--- src/rtl/tdc_seq_ctrl_if.sv ---
// Readout handshake between the TDC sequencer and the timestamp consumer.
// The sequencer drives the result on the master side; the consumer returns ts_ready.
interface tdc_seq_ctrl_if #(
  parameter int unsigned COARSE_W = 16,
  parameter int unsigned FINE_W   = 6
);
  logic                ts_valid;
  logic                ts_ready;
  logic [COARSE_W-1:0] ts_coarse;
  logic [FINE_W-1:0]   ts_fine;
  logic                ts_timeout;

  modport master (
    output ts_valid,
    output ts_coarse,
    output ts_fine,
    output ts_timeout,
    input  ts_ready
  );

  modport slave (
    input  ts_valid,
    input  ts_coarse,
    input  ts_fine,
    input  ts_timeout,
    output ts_ready
  );
endinterface

--- src/rtl/tdc_seq_ctrl.sv ---
// Measurement sequencer for a carry-chain TDC: gates the hit into the chain,
// counts coarse cycles, encodes the thermometer snapshot and hands off the result.
module tdc_seq_ctrl #(
  parameter int unsigned CHAIN_LEN = 32,
  parameter int unsigned FINE_W    = 6,
  parameter int unsigned COARSE_W  = 16,
  parameter int unsigned TIMEOUT   = 1000,
  parameter int unsigned SETTLE    = 4
) (
  input  logic                 i_clk,
  input  logic                 i_rst,
  input  logic                 i_arm,
  input  logic [CHAIN_LEN-1:0] i_chain_in,
  output logic                 o_hit_en,
  output logic                 o_busy,
  tdc_seq_ctrl_if.master       o_ts
);

  localparam int unsigned SETTLE_W = (SETTLE > 1) ? $clog2(SETTLE) : 1;
  localparam logic [SETTLE_W-1:0] SETTLE_MAX  = SETTLE_W'(SETTLE - 1);
  localparam logic [COARSE_W-1:0] COARSE_LAST = COARSE_W'(TIMEOUT - 1);
  localparam logic [COARSE_W-1:0] COARSE_TO   = COARSE_W'(TIMEOUT);

  typedef enum logic [2:0] {
    S_IDLE,
    S_CLEAR,
    S_ARMED,
    S_ENCODE,
    S_DONE
  } state_t;

  state_t               r_state,      w_state;
  logic [SETTLE_W-1:0]  r_settle,     w_settle;
  logic [COARSE_W-1:0]  r_coarse,     w_coarse;
  logic [CHAIN_LEN-1:0] r_snap,       w_snap;
  logic                 r_hit_en,     w_hit_en;
  logic                 r_busy,       w_busy;
  logic                 r_ts_valid,   w_ts_valid;
  logic [COARSE_W-1:0]  r_ts_coarse,  w_ts_coarse;
  logic [FINE_W-1:0]    r_ts_fine,    w_ts_fine;
  logic                 r_ts_timeout, w_ts_timeout;
  logic [FINE_W-1:0]    w_popcnt;
  logic                 w_chain_zero;

  assign w_chain_zero = (i_chain_in == '0);

  // Ones count rather than edge search keeps bubbles from skewing the fine value
  always_comb begin
    w_popcnt = '0;
    for (int unsigned i = 0; i < CHAIN_LEN; i++) begin
      w_popcnt = w_popcnt + FINE_W'(r_snap[i]);
    end
  end

  always_ff @(posedge i_clk or posedge i_rst) begin
    if (i_rst) begin
      r_state      <= S_IDLE;
      r_settle     <= '0;
      r_coarse     <= '0;
      r_snap       <= '0;
      r_hit_en     <= 1'b0;
      r_busy       <= 1'b0;
      r_ts_valid   <= 1'b0;
      r_ts_coarse  <= '0;
      r_ts_fine    <= '0;
      r_ts_timeout <= 1'b0;
    end else begin
      r_state      <= w_state;
      r_settle     <= w_settle;
      r_coarse     <= w_coarse;
      r_snap       <= w_snap;
      r_hit_en     <= w_hit_en;
      r_busy       <= w_busy;
      r_ts_valid   <= w_ts_valid;
      r_ts_coarse  <= w_ts_coarse;
      r_ts_fine    <= w_ts_fine;
      r_ts_timeout <= w_ts_timeout;
    end
  end

  always_comb begin
    w_state      = r_state;
    w_settle     = r_settle;
    w_coarse     = r_coarse;
    w_snap       = r_snap;
    w_ts_coarse  = r_ts_coarse;
    w_ts_fine    = r_ts_fine;
    w_ts_timeout = r_ts_timeout;

    case (r_state)
      S_IDLE: begin
        if (i_arm) begin
          w_state  = S_CLEAR;
          w_settle = '0;
        end
      end

      S_CLEAR: begin
        if ((r_settle == SETTLE_MAX) && w_chain_zero) begin
          w_state  = S_ARMED;
          w_coarse = '0;
        end else if (r_settle != SETTLE_MAX) begin
          w_settle = r_settle + SETTLE_W'(1);
        end
      end

      // On a hit the coarse counter simply stops, holding the capture count
      S_ARMED: begin
        if (!w_chain_zero) begin
          w_state = S_ENCODE;
          w_snap  = i_chain_in;
        end else if (r_coarse == COARSE_LAST) begin
          w_state      = S_DONE;
          w_ts_timeout = 1'b1;
          w_ts_fine    = '0;
          w_ts_coarse  = COARSE_TO;
        end else begin
          w_coarse = r_coarse + COARSE_W'(1);
        end
      end

      S_ENCODE: begin
        w_state      = S_DONE;
        w_ts_timeout = 1'b0;
        w_ts_fine    = w_popcnt;
        w_ts_coarse  = r_coarse;
      end

      S_DONE: begin
        if (o_ts.ts_ready) begin
          w_state = S_IDLE;
        end
      end

      default: begin
        w_state = S_IDLE;
      end
    endcase

    w_hit_en   = (w_state == S_ARMED);
    w_busy     = (w_state != S_IDLE);
    w_ts_valid = (w_state == S_DONE);
  end

  assign o_hit_en        = r_hit_en;
  assign o_busy          = r_busy;
  assign o_ts.ts_valid   = r_ts_valid;
  assign o_ts.ts_coarse  = r_ts_coarse;
  assign o_ts.ts_fine    = r_ts_fine;
  assign o_ts.ts_timeout = r_ts_timeout;

endmodule

--- src/flat_wrapper.sv ---
// flat-port wrapper written by rule: the top's interface ports become plain ports
module tdc_seq_ctrl_flat 
#(
  parameter int unsigned CHAIN_LEN = 32,
  parameter int unsigned FINE_W    = 6,
  parameter int unsigned COARSE_W  = 16,
  parameter int unsigned TIMEOUT   = 1000,
  parameter int unsigned SETTLE    = 4
)
  (i_clk, i_rst, i_arm, i_chain_in, o_hit_en, o_busy, o_ts_ts_valid, o_ts_ts_coarse, o_ts_ts_fine, o_ts_ts_timeout, o_ts_ts_ready);
  tdc_seq_ctrl_if #(.COARSE_W(COARSE_W), .FINE_W(FINE_W)) o_ts_i ();
  input  logic i_clk;
  input  logic i_rst;
  input  logic i_arm;
  input  logic [CHAIN_LEN-1:0] i_chain_in;
  output logic o_hit_en;
  output logic o_busy;
  output wire logic [$bits(o_ts_i.ts_valid)-1:0] o_ts_ts_valid;
  output wire logic [$bits(o_ts_i.ts_coarse)-1:0] o_ts_ts_coarse;
  output wire logic [$bits(o_ts_i.ts_fine)-1:0] o_ts_ts_fine;
  output wire logic [$bits(o_ts_i.ts_timeout)-1:0] o_ts_ts_timeout;
  input wire logic [$bits(o_ts_i.ts_ready)-1:0] o_ts_ts_ready;
  assign o_ts_ts_valid = o_ts_i.ts_valid;
  assign o_ts_ts_coarse = o_ts_i.ts_coarse;
  assign o_ts_ts_fine = o_ts_i.ts_fine;
  assign o_ts_ts_timeout = o_ts_i.ts_timeout;
  assign o_ts_i.ts_ready = o_ts_ts_ready;
  tdc_seq_ctrl #(.CHAIN_LEN(CHAIN_LEN), .FINE_W(FINE_W), .COARSE_W(COARSE_W), .TIMEOUT(TIMEOUT), .SETTLE(SETTLE)) u_core (.i_clk(i_clk), .i_rst(i_rst), .i_arm(i_arm), .i_chain_in(i_chain_in), .o_hit_en(o_hit_en), .o_busy(o_busy), .o_ts(o_ts_i));
endmodule
--- config.mk ---
export PLATFORM = ihp-sg13g2
export DESIGN_NAME = tdc_seq_ctrl_flat
export DESIGN_NICKNAME = d
export VERILOG_FILES = /design/src/rtl/tdc_seq_ctrl_if.sv /design/src/rtl/tdc_seq_ctrl.sv /design/src/flat_wrapper.sv
export SDC_FILE = /design/constraint.sdc
export NUM_CORES = 1
export LEC_CHECK = 0
export BUFFER_PORTS_ARGS = -buffer_cell sg13g2_buf_2
export CORE_ASPECT_RATIO = 2
export CORE_MARGIN = 30
export CORE_UTILIZATION = 59
export CTS_CLUSTER_DIAMETER = 60
export CTS_CLUSTER_SIZE = 4
export DETAILED_ROUTE_END_ITERATION = 10
export MAX_ROUTING_LAYER = Metal4
export PLACE_DENSITY = 0.93
export REMOVE_ABC_BUFFERS = 1
export SLEW_MARGIN = 10
export SYNTH_ARGS = -nofsm -noshare
export SYNTH_HDL_FRONTEND = slang
export SYNTH_SLANG_ARGS = --single-unit
--- constraint.sdc ---
create_clock -name i_clk -period 3.2 [get_ports i_clk]
set_clock_uncertainty 0.2 [all_clocks]
set_input_delay 0.32 -clock i_clk [delete_from_list [all_inputs] [get_ports i_clk]]
set_output_delay 0.32 -clock i_clk [all_outputs]
set_load 0.02 [all_outputs]
==> flow_metrics.env, run 1 <==
export IMPL_viasPerCell=6.96
export IMPL_finalHoldViolations=0
export IMPL_max_freq_mhz=315
export IMPL_grt_first_pass_wirelength_um=28300
export IMPL_drive_above_1_share_pct=13.8
export IMPL_ys_ff_latch=78
export IMPL_holdPathEnd="u_core.r_snap[18]"
export IMPL_fin_crit_ps=3180
export IMPL_seq_area_frac_synth_pct=43.8
export IMPL_post_route_period_util_pct=99.3
export IMPL_core_area_mm2=0.0145
export IMPL_clk_pin_slew_ps=30
export IMPL_peakVddDrop_mv=2.65
export IMPL_die_area_mm2=0.0339
export IMPL_initial_utilization_pct=60.0
export IMPL_wl_per_cell_um=30.6
export IMPL_final_common_cell="dfrbpq_1"
export IMPL_cts_hold_buf=0
export IMPL_powerDensity_mw_per_mm2=333
export IMPL_taps=0
export IMPL_grt_pass1_vias=3913
export IMPL_internal_power_w=0.00244
export IMPL_yosysTopAreaCell="dfrbpq_1"
export IMPL_slew_headroom_pct=86.0
export IMPL_dieWidth_um=146
export IMPL_grtUsagemetal4_pct=0.821
export IMPL_drt_wl_total_um=19000
export IMPL_finalWorstSetupSlack_ps=22.1
export IMPL_cellLeakagePower_nw=371
export IMPL_io_pins=62
export IMPL_root_buffer="buf_8"
export IMPL_die_h_um=232
export IMPL_grt_use_total_pct=10.4
export IMPL_cp_start_kind="flop"
export IMPL_synthTopCellsByArea="dfrbpq_1 (44%), xnor2_1 (7.3%), mux2_1 (6.9%)"
export IMPL_drt_initial_drc_count=385
export IMPL_switching_share_pct=25.8
export IMPL_cts_tree="built"
export IMPL_r2r_start="u_core.r_snap[25]"
export IMPL_reg2reg_slack_ps=20
export IMPL_reg2reg_depth=15
export IMPL_grt_remaining_overflow=0
export IMPL_htreeDepth=4
export IMPL_final_nets=657
export IMPL_setup_violations=0
export IMPL_dp_hpwl_um=14400
export IMPL_max_cap_violations=0
export IMPL_p_seq_share_pct=40.1
export IMPL_syn_cell_area_mm2=0.00873
export IMPL_synth_top_area_share_pct=43.8
export IMPL_clk_latency_ps=300
export IMPL_drtPass1Iterations=5
export IMPL_r2r_end="u_core.o_ts.ts_fine[3]"
export IMPL_crit_type="flop to flop"
export IMPL_numCtsBuffers=17
export IMPL_postSynthCellCount=530
export IMPL_ant_nets=0
export IMPL_clock_sinks=78
export IMPL_combPwrFrac_pct=27.5
export IMPL_finalMaxSlewViolations=0
export IMPL_clock_path_buffers=2
export IMPL_end_kind="flop"
export IMPL_dp_slack_ps=163
export IMPL_io_buffers=61
export IMPL_place_area_mm2=0.00902
export IMPL_synth_distinct_cells=34
export IMPL_hp_start="i_chain_in[18]"
export IMPL_cp_max_fo=7
export IMPL_hold_class="input port to flop"
export IMPL_layout_common_cells="dfrbpq_1 (78), buf_2 (62), buf_1 (49)"
export IMPL_cp_required_ps=3170
export IMPL_ys_warn_count=1
export IMPL_final_area_mm2=0.00988
export IMPL_route_detailed_drc=0
export IMPL_crit_arrival_ps=3150
export IMPL_syn_avg_cell_area_um2=16.5
export IMPL_busiest_layer="Metal2"
export IMPL_routabilityCongestion=0.726
export IMPL_whs_path_depth=2
export IMPL_grt_max_degree=17
export IMPL_antenna_found_initial=0
export IMPL_drv_fanout=1
export IMPL_metal2_usage_pct=21.3
export IMPL_p_sw_w=0.000850
export IMPL_num_rows=45
export IMPL_outcome="complete, but fails checks"
export IMPL_violations="fanout limit"
export IMPL_areaGrowthSynthToFinish_pct=13.2
export IMPL_via_count=4325
export IMPL_tightestPinTransition_ps=351
export IMPL_clock_power_share_pct=32.3
export IMPL_antenna_cells=0
export IMPL_grt_use_metal3_pct=9.41
-- critical path, cell delays in order, from the launching register on --
cell and delay, ps:
dfrbpq_1 280, xnor2_1 150, xnor2_1 200, xor2_1 180, xnor2_1 170, xnor2_1 160
xnor2_1 200, a221oi_1 200, nand4_1 250, xor2_1 240, a221oi_1 170, nor4_2 210
a221oi_1 150, buf_2 120, xnor2_1 110, o21ai_1 90
-- power groups by stage --
stage / logic, W / clock network (W) / registers, W
after global routing: 0.000969 / 0.00111 / 0.00132
after detailed placement: 0.000786 / 0 / 0.00133
after CTS: 0.000809 / 0.00107 / 0.00132
after floorplan: 0.000614 / 0 / 0.00133
final: 0.000907 / 0.00106 / 0.00132
after global placement: 0.000748 / 0 / 0.00133
-- state kept, by name, summed over array words and instances (netlist names) --
| name | count |
|---|---|
| u_core.r_state | 3 |
| u_core.o_hit_en | 1 |
| u_core.o_ts.ts_timeout | 1 |
| u_core.r_snap | 32 |
| u_core.o_ts.ts_coarse | 16 |
| u_core.r_coarse | 16 |
| u_core.o_busy | 1 |
| u_core.r_settle | 2 |
| u_core.o_ts.ts_fine | 6 |
-- per-stage QoR --
step                      power (W)  util [%]  instances  hold WS [ps]  TNS (ps)
after CTS                   0.00320      67.3        608          17.0         0
after global routing        0.00340      68.0        621          10.1      -289
after detailed placement    0.00212      62.0        589          78.1         0
after global placement      0.00208      62.0        589          75.5         0
after floorplan             0.00195         -        491          87.5         0
final                       0.00329      68.0        621          27.0         0
-- layer usage --
layer	vias up	routed length, um
Metal5	-	0
Metal4	0	1940
Metal1	2053	-
Metal2	1999	10100
Metal3	273	7010
-- layout make-up --
type,instances,area [um2]
fill,630,4650
multi-input combinational,383,4220
sequential,78,3820
timing repair buffer,111,918
clock buffer,17,749
inverter,30,163
clock inverter,2,10.9
-- synthesized netlist by cell type (all sizes together) --
| master | instances |
|---|---|
| nand4 | 11 |
| and3 | 2 |
| nor2b | 8 |
| and4 | 2 |
| a21oi | 21 |
| inv | 30 |
| a21o | 10 |
| and2 | 10 |
| or3 | 4 |
| nor3 | 11 |
| a221oi | 10 |
| xnor2 | 44 |
| nor4 | 14 |
| nand2 | 46 |
| buf | 39 |
| xor2 | 19 |
| o21ai | 32 |
| nor2 | 42 |
| or4 | 3 |
| mux2 | 34 |
| nand3 | 14 |
| nand2b | 9 |
| or2 | 17 |
| a22oi | 20 |
| dfrbpq | 78 |
-- logic make-up after synthesis --
| family | count (synthesis) | synth area share [%] |
|---|---|---|
| buffers and inverters | 69 | 7.94 |
| AO/OA/AOI/OAI | 93 | 11.1 |
| flip-flops | 78 | 43.8 |
| multiplexers | 34 | 7.09 |
| XOR/XNOR | 63 | 10.5 |
| AND/OR/NAND/NOR | 193 | 19.6 |
-- what timing repair did --
action / in CTS / in global routing
endpoints found under the setup margin: 0 / 2
setup buffers: 0 / 13
gates resized for setup: 0 / 1
-- how the worst max path moves through the flow --
| stage | cells past startpoint | end | from | slack, ps |
|---|---|---|---|---|
| 3_3_place_gp | 16 | u_core.o_ts.ts_fine[4] | u_core.r_snap[25] | 330 |
| 4_1_cts | 14 | u_core.o_ts.ts_fine[4] | u_core.r_snap[25] | 90 |
| 5_1_grt | 14 | u_core.o_ts.ts_fine[4] | u_core.r_snap[25] | -150 |
| 6_report | 15 | u_core.o_ts.ts_fine[3] | u_core.r_snap[25] | 20 |
| 3_5_place_dp | 15 | u_core.o_ts.ts_fine[4] | u_core.r_snap[25] | 160 |
| 2_1_floorplan | 14 | u_core.o_ts.ts_fine[4] | u_core.r_snap[22] | 400 |
Power figures use the tool's default switching activity.
==> run 2, diff against run 1 <==
- clock period: 3.2 -> 3.6 ns (I/O delays scaled with it)
==> flow_metrics.env, run 2 (synthesis results as in run 1) <==
export IMPL_outcome="complete, but fails checks"
export IMPL_violations="fanout limit"
export IMPL_numCtsBuffers=17
export IMPL_final_util_pct=67.1
export IMPL_wl_per_cell_um=30.7
export IMPL_die_h_um=232
export IMPL_antenna_cells=0
export IMPL_grt_use_metal3_pct=9.45
export IMPL_root_buffer="buf_8"
export IMPL_io_buffers=61
export IMPL_areaGrowthSynthToFinish_pct=11.8
export IMPL_place_area_mm2=0.00900
export IMPL_fin_crit_ps=3190
export IMPL_fillers=627
export IMPL_crit_path_top_delay_cell="xnor2_1"
export IMPL_busiest_layer="Metal2"
export IMPL_critPathMaxStageDelay_ps=250
export IMPL_finalWorstSetupSlack_ps=414
export IMPL_drive_above_1_share_pct=14.0
export IMPL_viasPerCell=6.97
export IMPL_drv_fanout=1
export IMPL_dp_slack_ps=407
export IMPL_end_kind="flop"
export IMPL_grt_max_degree=17
export IMPL_powerDensity_mw_per_mm2=291
export IMPL_slew_headroom_pct=85.9
export IMPL_hold_class="input port to flop"
export IMPL_htreeDepth=4
export IMPL_drt_wl_total_um=18600
export IMPL_final_common_cell="dfrbpq_1"
export IMPL_finalMaxSlewViolations=0
export IMPL_wl_metal3_um=6760
export IMPL_max_freq_mhz=314
export IMPL_cts_tree="built"
export IMPL_clock_path_buffers=2
export IMPL_ant_nets=0
export IMPL_grt_first_pass_wirelength_um=28300
export IMPL_crit_type="flop to flop"
export IMPL_crit_top_cell="a221oi_1"
export IMPL_route_detailed_drc=0
export IMPL_finalHoldViolations=0
export IMPL_startpoint="u_core.r_snap[14]"
export IMPL_initial_utilization_pct=60.0
export IMPL_multi_input_area_mm2=0.00421
export IMPL_regArea_mm2=0.00382
export IMPL_die_area_mm2=0.0339
export IMPL_drt_metal2_wl_um=9890
export IMPL_final_nets=641
export IMPL_final_area_mm2=0.00976
export IMPL_cp_required_ps=3580
export IMPL_cellLeakagePower_nw=380
export IMPL_grtUsagemetal4_pct=1.18
export IMPL_grt_use_total_pct=10.4
export IMPL_drt_initial_drc_count=328
export IMPL_wl_metal4_um=1910
export IMPL_dieWidth_um=146
export IMPL_via_count=4216
export IMPL_grt_remaining_overflow=0
export IMPL_setup_violations=0
export IMPL_drtPass1Iterations=5
export IMPL_regMostFlops="u_core.r_snap"
export IMPL_r2r_start="u_core.r_snap[14]"
export IMPL_peakVddDrop_mv=3.31
export IMPL_clk_latency_ps=300
export IMPL_tns_ps=0
export IMPL_cts_setup_buffers=0
export IMPL_post_route_period_util_pct=88.5
export IMPL_clk_pin_slew_ps=30
export IMPL_cts_hold_buf=0
export IMPL_cp_max_fo=7
export IMPL_routabilityCongestion=0.721
export IMPL_core_area_mm2=0.0145
export IMPL_cp_start_kind="flop"
export IMPL_hp_start="i_chain_in[1]"
export IMPL_layout_common_cells="dfrbpq_1 (78), buf_2 (62), nand2_1 (46)"
export IMPL_rsz0062_at_grt="no"
export IMPL_tightestPinTransition_ps=355
export IMPL_max_cap_violations=0
export IMPL_taps=0
export IMPL_dp_hpwl_um=14700
export IMPL_io_pins=62
export IMPL_grt_pass1_vias=4001
export IMPL_cp_cell_sequence="xnor2_1 > xnor2_1 > mux2_1 > a22oi_1 > nor2_1 > xnor2_1 > a221oi_1 > nand4_1 > xor2_1 > a221oi_1 > nor4_2 > a221oi_1 > a221oi_1 > a21o_1"
export IMPL_antenna_found_initial=0
export IMPL_crit_arrival_ps=3170
export IMPL_cts_resized=0
export IMPL_largest_register_ffs=32
export IMPL_metal2_usage_pct=20.8
export IMPL_num_rows=45
export IMPL_holdWs_ps=65.4
export IMPL_clock_sinks=78
run 2: final timing paths:
path                                       endpoint  slack [ps]  cells past startpoint
max                          u_core.o_ts.ts_fine[4]         410                     14
max reg2reg                  u_core.o_ts.ts_fine[4]         410                     14
max in group asynchronous         u_core.r_snap[24]        2260                      5
min                                u_core.r_snap[1]          70                      2
min reg2reg                u_core.o_ts.ts_coarse[3]          90                      2
min in group asynchronous       u_core.r_coarse[14]         120                      2
run 2: layer usage:
metal	share of wire, %	up-vias
Metal3	36	242
Metal2	53	1953
Metal1	-	2021
Metal5	0	-
Metal4	10	0
run 2: layout make-up:
cell class	instances	share of cell area (%)
multi-input combinational	383	43.2
sequential	78	39.2
timing repair buffer	95	8.22
clock buffer	17	7.68
inverter	30	1.67
clock inverter	2	0.112
run 2: where the power goes:
part           switching [W]  total [W]  internal (W)
registers          0.0000161    0.00117       0.00116
logic               0.000418   0.000714      0.000296
clock network       0.000283   0.000950      0.000666
total               0.000718    0.00284       0.00212
run 2: stage by stage:
step / cells / power (W)
floorplan: 491 / 0.00173
global placement: 586 / 0.00184
finish: 605 / 0.00284
global route: 605 / 0.00294
detailed placement: 586 / 0.00187
CTS: 605 / 0.00283
run 2: critical path: cells and delay by family, from the launching register on:
family           cells  cell delay (ps)
AO/OA/AOI/OAI        6             1030
multiplexers         1              230
flip-flops           1              230
XOR/XNOR             4              830
AND/OR/NAND/NOR      3              530
